### config.mk
export PLATFORM = ihp-sg13g2
export DESIGN_NAME = alu_arbiter_flat
export DESIGN_NICKNAME = d
export VERILOG_FILES = /design/src/rtl/alu_arbiter_if.sv /design/src/rtl/alu_arbiter.sv /design/src/flat_wrapper.sv
export SDC_FILE = /design/constraint.sdc
export NUM_CORES = 1
export LEC_CHECK = 0
export BUFFER_PORTS_ARGS = -buffer_cell sg13g2_buf_2
export CAP_MARGIN = 20
export CORE_UTILIZATION = 52
export CTS_BUF_LIST = sg13g2_buf_8 sg13g2_buf_16
export DETAILED_ROUTE_END_ITERATION = 10
export PLACE_DENSITY_LB_ADDON = 0.25
export SYNTH_ARGS = -nofsm -noshare
export SYNTH_HDL_FRONTEND = slang
export SYNTH_SLANG_ARGS = --single-unit
### constraint.sdc
create_clock -name clk -period 1.4 [get_ports clk]
set_input_delay 0.07 -clock clk [delete_from_list [all_inputs] [get_ports clk]]
set_output_delay 0.07 -clock clk [all_outputs]
set_load 0.02 [all_outputs]
### src/rtl/alu_arbiter_if.sv
// Bundle of the two requester ports, the result/status outputs and the external ALU hookup.
// The slave modport is the arbiter side; master is the requesters plus the external ALU.
interface alu_arbiter_if;
    logic       req0;
    logic       req1;
    logic [7:0] opa0;
    logic [7:0] opb0;
    logic [7:0] opa1;
    logic [7:0] opb1;
    logic [2:0] sel0;
    logic [2:0] sel1;
    logic       ack0;
    logic       ack1;
    logic       done0;
    logic       done1;
    logic [7:0] res;
    logic       busy;
    logic [7:0] op_cnt;
    logic [7:0] alu_opa;
    logic [7:0] alu_opb;
    logic [2:0] alu_sel;
    logic [7:0] alu_res;

    modport slave (
        input  req0, req1, opa0, opb0, opa1, opb1, sel0, sel1, alu_res,
        output ack0, ack1, done0, done1, res, busy, op_cnt, alu_opa, alu_opb, alu_sel
    );

    modport master (
        output req0, req1, opa0, opb0, opa1, opb1, sel0, sel1, alu_res,
        input  ack0, ack1, done0, done1, res, busy, op_cnt, alu_opa, alu_opb, alu_sel
    );
endinterface

### src/rtl/alu_arbiter.sv
// Two-requester front end for a shared external 8-bit ALU: arbitrates, latches operands,
// runs one IDLE -> EXEC -> DONE pass per operation and returns a registered result.
module alu_arbiter #(
    parameter bit RR_EN = 1'b1
) (
    input  logic         clk,
    input  logic         nrst,
    alu_arbiter_if.slave bus
);

    typedef enum logic [1:0] {
        IDLE = 2'd0,
        EXEC = 2'd1,
        DONE = 2'd2
    } state_e;

    state_e     state_q, state_d;
    logic       accept_s;
    logic       grant_s;
    logic       win_q, win_d;
    logic       ptr_q, ptr_d;
    logic [7:0] opa_q, opa_d;
    logic [7:0] opb_q, opb_d;
    logic [2:0] sel_q, sel_d;
    logic [7:0] res_q, res_d;
    logic [7:0] cnt_q, cnt_d;
    logic       ack0_q, ack0_d;
    logic       ack1_q, ack1_d;
    logic       done0_q, done0_d;
    logic       done1_q, done1_d;
    logic       busy_q, busy_d;

    // Arbitration: a lone requester always wins; contention goes to the pointer or to requester 0
    always_comb begin
        accept_s = bus.req0 | bus.req1;
        grant_s  = 1'b0;
        if (bus.req0 && bus.req1) begin
            grant_s = RR_EN ? ptr_q : 1'b0;
        end else if (bus.req1) begin
            grant_s = 1'b1;
        end else begin
            grant_s = 1'b0;
        end
    end

    // State register
    always_ff @(posedge clk or negedge nrst) begin
        if (!nrst) begin
            state_q <= IDLE;
        end else begin
            state_q <= state_d;
        end
    end

    // Next-state logic
    always_comb begin
        state_d = state_q;
        case (state_q)
            IDLE: begin
                if (accept_s) begin
                    state_d = EXEC;
                end else begin
                    state_d = IDLE;
                end
            end
            EXEC:    state_d = DONE;
            DONE:    state_d = IDLE;
            default: state_d = IDLE;
        endcase
    end

    // Output/datapath logic; ack and done are computed one state early so they leave a flop
    always_comb begin
        opa_d   = opa_q;
        opb_d   = opb_q;
        sel_d   = sel_q;
        win_d   = win_q;
        ptr_d   = ptr_q;
        res_d   = res_q;
        cnt_d   = cnt_q;
        ack0_d  = 1'b0;
        ack1_d  = 1'b0;
        done0_d = 1'b0;
        done1_d = 1'b0;
        busy_d  = (state_d != IDLE);
        case (state_q)
            IDLE: begin
                if (accept_s) begin
                    opa_d  = grant_s ? bus.opa1 : bus.opa0;
                    opb_d  = grant_s ? bus.opb1 : bus.opb0;
                    sel_d  = grant_s ? bus.sel1 : bus.sel0;
                    win_d  = grant_s;
                    // Priority passes to whichever requester did not just win
                    ptr_d  = ~grant_s;
                    ack0_d = ~grant_s;
                    ack1_d = grant_s;
                end else begin
                    ack0_d = 1'b0;
                    ack1_d = 1'b0;
                end
            end
            EXEC: begin
                res_d   = bus.alu_res;
                cnt_d   = cnt_q + 8'd1;
                done0_d = ~win_q;
                done1_d = win_q;
            end
            DONE: begin
                done0_d = 1'b0;
                done1_d = 1'b0;
            end
            default: begin
                ack0_d = 1'b0;
                ack1_d = 1'b0;
            end
        endcase
    end

    // Operand latches, result, counter and registered handshake outputs
    always_ff @(posedge clk or negedge nrst) begin
        if (!nrst) begin
            opa_q   <= 8'h00;
            opb_q   <= 8'h00;
            sel_q   <= 3'b000;
            win_q   <= 1'b0;
            ptr_q   <= 1'b0;
            res_q   <= 8'h00;
            cnt_q   <= 8'h00;
            ack0_q  <= 1'b0;
            ack1_q  <= 1'b0;
            done0_q <= 1'b0;
            done1_q <= 1'b0;
            busy_q  <= 1'b0;
        end else begin
            opa_q   <= opa_d;
            opb_q   <= opb_d;
            sel_q   <= sel_d;
            win_q   <= win_d;
            ptr_q   <= ptr_d;
            res_q   <= res_d;
            cnt_q   <= cnt_d;
            ack0_q  <= ack0_d;
            ack1_q  <= ack1_d;
            done0_q <= done0_d;
            done1_q <= done1_d;
            busy_q  <= busy_d;
        end
    end

    // ALU inputs come straight from the latches so they only move on an acceptance
    assign bus.alu_opa = opa_q;
    assign bus.alu_opb = opb_q;
    assign bus.alu_sel = sel_q;
    assign bus.res     = res_q;
    assign bus.op_cnt  = cnt_q;
    assign bus.ack0    = ack0_q;
    assign bus.ack1    = ack1_q;
    assign bus.done0   = done0_q;
    assign bus.done1   = done1_q;
    assign bus.busy    = busy_q;

endmodule

### src/flat_wrapper.sv
// flat-port wrapper written by rule: the top's interface ports become plain ports
module alu_arbiter_flat 
#(
    parameter bit RR_EN = 1'b1
)
  (clk, nrst, bus_req0, bus_req1, bus_opa0, bus_opb0, bus_opa1, bus_opb1, bus_sel0, bus_sel1, bus_alu_res, bus_ack0, bus_ack1, bus_done0, bus_done1, bus_res, bus_busy, bus_op_cnt, bus_alu_opa, bus_alu_opb, bus_alu_sel);
  alu_arbiter_if bus_i ();
  input  logic clk;
  input  logic nrst;
  input wire logic [$bits(bus_i.req0)-1:0] bus_req0;
  input wire logic [$bits(bus_i.req1)-1:0] bus_req1;
  input wire logic [$bits(bus_i.opa0)-1:0] bus_opa0;
  input wire logic [$bits(bus_i.opb0)-1:0] bus_opb0;
  input wire logic [$bits(bus_i.opa1)-1:0] bus_opa1;
  input wire logic [$bits(bus_i.opb1)-1:0] bus_opb1;
  input wire logic [$bits(bus_i.sel0)-1:0] bus_sel0;
  input wire logic [$bits(bus_i.sel1)-1:0] bus_sel1;
  input wire logic [$bits(bus_i.alu_res)-1:0] bus_alu_res;
  output wire logic [$bits(bus_i.ack0)-1:0] bus_ack0;
  output wire logic [$bits(bus_i.ack1)-1:0] bus_ack1;
  output wire logic [$bits(bus_i.done0)-1:0] bus_done0;
  output wire logic [$bits(bus_i.done1)-1:0] bus_done1;
  output wire logic [$bits(bus_i.res)-1:0] bus_res;
  output wire logic [$bits(bus_i.busy)-1:0] bus_busy;
  output wire logic [$bits(bus_i.op_cnt)-1:0] bus_op_cnt;
  output wire logic [$bits(bus_i.alu_opa)-1:0] bus_alu_opa;
  output wire logic [$bits(bus_i.alu_opb)-1:0] bus_alu_opb;
  output wire logic [$bits(bus_i.alu_sel)-1:0] bus_alu_sel;
  assign bus_i.req0 = bus_req0;
  assign bus_i.req1 = bus_req1;
  assign bus_i.opa0 = bus_opa0;
  assign bus_i.opb0 = bus_opb0;
  assign bus_i.opa1 = bus_opa1;
  assign bus_i.opb1 = bus_opb1;
  assign bus_i.sel0 = bus_sel0;
  assign bus_i.sel1 = bus_sel1;
  assign bus_i.alu_res = bus_alu_res;
  assign bus_ack0 = bus_i.ack0;
  assign bus_ack1 = bus_i.ack1;
  assign bus_done0 = bus_i.done0;
  assign bus_done1 = bus_i.done1;
  assign bus_res = bus_i.res;
  assign bus_busy = bus_i.busy;
  assign bus_op_cnt = bus_i.op_cnt;
  assign bus_alu_opa = bus_i.alu_opa;
  assign bus_alu_opb = bus_i.alu_opb;
  assign bus_alu_sel = bus_i.alu_sel;
  alu_arbiter #(.RR_EN(RR_EN)) u_core (.clk(clk), .nrst(nrst), .bus(bus_i));
endmodule
==> metrics.md <==
| Metric | Value |
|---|---|
| Status | `complete, no violations` |
| Vias per cell | `5.45` |
| Clock Pin Slew Worst Setup and Hold Paths | `0.03 ns` |
| Vias in the first global route | `1477` |
| CP Launch Point | `u_core.ptr_q` |
| Power per Cell Area | `1140 nW/um2` |
| Hold path cells | `3` |
| Clock root buffer master | `buf_8` |
| Worst r2r src | `u_core.ptr_q` |
| Synthesized area per cell | `25.5 um2` |
| Max Cap Viol | `0` |
| Routed len/inst | `28.9 um` |
| Area post-placement | `4220 um2` |
| Antenna Cells | `0` |
| Overall Global Routing Usage | `7.36%` |
| Post-synthesis instance area | `3390 um2` |
| Crit-path cells | `nand2b_1 -> nand2_1 -> buf_1 -> mux2_1 -> mux2_1` |
| Worst Hold Path EP | `u_core.bus.alu_opa[4]` |
| Initial core utilization | `55.9%` |
| Setup Viol. Count Final | `0` |
| Worst reg-to-reg setup slack | `0.33 ns` |
| Die H | `116 um` |
| Setup crit start kind | `flop` |
| Endpoints failing hold | `0` |
| Unique masters post-synth | `22` |
| Num CTS Buffers | `9` |
| Hold-fix buffer count after cts | `0` |
| Reg area | `2160 um2` |
| DRT iter0 DRCs | `60` |
| Cts repair resizes | `0` |
| CTS tree | `built` |
| Die area | `13400 um2` |
| Synth-to-layout area growth | `31.5%` |
| Slowest stage cell, crit path | `nand2_1` |
| Largest stage delay on the critical path | `0.24 ns` |
| Routed wire length | `7.03 mm` |
| Hold path startpoint | `bus_opa0[4]` |
| Seq/Total Area, Yosys | `63.6%` |
| Num rows | `20` |
| Syn Inst Count | `133` |
| Core area | `6060 um2` |
| Simple-gate share of the synthesized area | `8.08%` |
| Nets | `291` |
| Critical Path Fanout Max | `7` |
| Max Transition Viols Final | `0` |
| Area fraction in compound gates after synthesis | `2.35%` |
| RSZ-0062 raised after global routing | `false` |
| Post-route ant nets | `0` |
| Leakage | `136 nW` |
| Skew-Pair Late Insertion Delay | `0.17 ns` |
| Fill count | `259` |
| Mux cell area share after synthesis | `19.3%` |
| Fin area | `4460 um2` |
| Worst Tran Pin Value | `0.267 ns` |
| Taps Inserted | `0` |
| Multi-input gate area | `1120 um2` |
| GP Congestion | `0.591` |
| Share of layout cells above drive strength 1 | `43.2%` |
| Highest Clock Rate | `0.936 GHz` |
| Final Cycle Share | `76.3%` |
| Combinational family with the most area after synthesis | `multiplexers` |
| Setup Fix Bufs, Post-CTS | `0` |
| Vias | `1325` |
| Register bit count reported by yosys | `44` |
| HPWL after DPL | `5.86 mm` |
| First-pass DRT Iterations | `4` |
| Worst EP required | `1.45 ns` |
| Setup_tns | `0 ns` |
| Rel. slew slack | `89.4%` |
| Warnings, synthesis | `1` |
| Crit path capture type | `flop` |
| CP Data Arrival Time | `1.12 ns` |
| IO buf count | `89` |
| Clk buf depth | `2` |
| Worst R2R End | `u_core.bus.alu_sel[2]` |
| Cell mode on critical path | `mux2_1` |
| Pin count of the biggest net entering global routing | `9` |
| Final Skew | `0.00200 ns` |
| XOR/XNOR share of the synthesized area | `3.43%` |
| Grt ovf | `0` |
| Antenna violations before repair | `0` |
| CTS sink cnt | `44` |
| Synth Net Count | `183` |
| Worst setup path class | `flop to flop` |
| Max-fanout violation count | `0` |
| # H-tree levels | `3` |
| Global-route wire length before repair | `10.6 mm` |
| # DRC | `0` |
| Worst r2r path cells | `5` |
| Top-level port count | `90` |
| Final min period | `1.07 ns` |
| Die W | `116 um` |
| Hold crit path type | `input pin to flop` |
| Worst ir drop on vdd | `6.93 mV` |
-- cell type report --
cell class | count | area share [%]
Multi-Input combinational cell | 81 | 25.2
Sequential cell | 44 | 48.4
Inverter | 2 | 0.407
Timing Repair Buffer | 103 | 20.8
Clock buffer | 9 | 4.76
Clock inverter | 4 | 0.489
-- worst max-delay path, delay by kind of cell (launching register included) --
family / cells / cell delay [ns]
DFF: 1 / 0.19
muxes: 2 / 0.26
buffers and inverters: 1 / 0.17
and+or+nand+nor: 2 / 0.33
-- how the worst max path moves through the flow --
| stage | to | cells past startpoint | slack, ns |
|---|---|---|---|
| global placement | u_core.bus.alu_sel[1] | 5 | 0.43 |
| detailed placement | u_core.bus.alu_sel[2] | 5 | 0.35 |
| global route | u_core.bus.alu_sel[1] | 5 | 0.29 |
| CTS | u_core.bus.alu_sel[2] | 5 | 0.34 |
| finish | u_core.bus.alu_sel[2] | 5 | 0.33 |
| floorplan | u_core.bus.op_cnt[7] | 4 | 0.58 |
-- synth_stat cells, drive strengths merged --
master   n  share of area (%)
xnor2    6                2.6
and3     1               0.37
mux2    36                 19
a22oi    5                1.6
nor3     1               0.48
nand2   10                2.1
buf      6                2.7
nor2     3               0.64
and2     3               0.86
inv      2               0.54
nand2b   3                1.1
xor2     2               0.86
dfrbpq  44                 64
a21o     2               0.75
nand4    1               0.32
nand3    8                2.1
-- placed cells by master (no fill, tap or decap) --
cell type and count:
a21o_1 2, nand2b_1 1, buf_8 10, nor2_1 3, inv_2 1, mux2_1 36
and3_1 1, nand4_1 1, nor3_2 1, buf_1 13, nand2b_2 2, inv_4 1
buf_2 89, inv_1 4, and2_1 2, nand3_1 8, and2_2 1, a22oi_1 5
xnor2_1 6, dfrbpq_1 44, nand2_1 10, xor2_1 2
-- power by group --
group,total (mW),switching [mW],internal [mW]
clock network,0.794,0.314,0.480
logic,1.56,0.780,0.777
registers,2.74,0.222,2.52
total,5.09,1.32,3.77
-- per-layer routing --
layer,up-vias,wire length [um],GRT usage (%)
Metal4,0,24,0
Metal1,717,-,-
Metal5,-,0,0
Metal2,598,4040,19.3
Metal3,10,2970,11.2
-- kinds of logic (layout without fill, tap and decap cells) --
family,count (synthesis),count (layout)
AO/OA/AOI/OAI,7,7
multiplexers,36,36
AND/OR/NAND/NOR,30,30
flip-flops,44,44
XOR/XNOR,8,8
buffers and inverters,8,118
-- flip-flops by register name, summed over array words and instances (netlist names) --
register,count
u_core.bus.alu_opa,8
u_core.bus.alu_opb,8
u_core.bus.op_cnt,8
u_core.bus.res,8
u_core.bus.alu_sel,3
u_core.state_q,2
u_core.bus.ack0,1
u_core.bus.ack1,1
u_core.bus.busy,1
u_core.bus.done0,1
u_core.bus.done1,1
u_core.ptr_q,1
u_core.win_q,1
-- stage by stage --
step / util, % / instances / power [mW] / hold WS (ns) / setup WS (ns)
finish: 73.5 / 243 / 5.09 / 0.0633 / 0.331
global route: 73.5 / 243 / 5.32 / 0.0691 / 0.289
CTS: 73.5 / 243 / 5.14 / 0.0566 / 0.344
detailed placement: 69.7 / 230 / 4.34 / 0.249 / 0.348
global placement: 69.7 / 230 / 4.26 / 0.235 / 0.432
floorplan: - / 133 / 3.74 / 0.167 / 0.579
(Power assumes the default switching activity.)
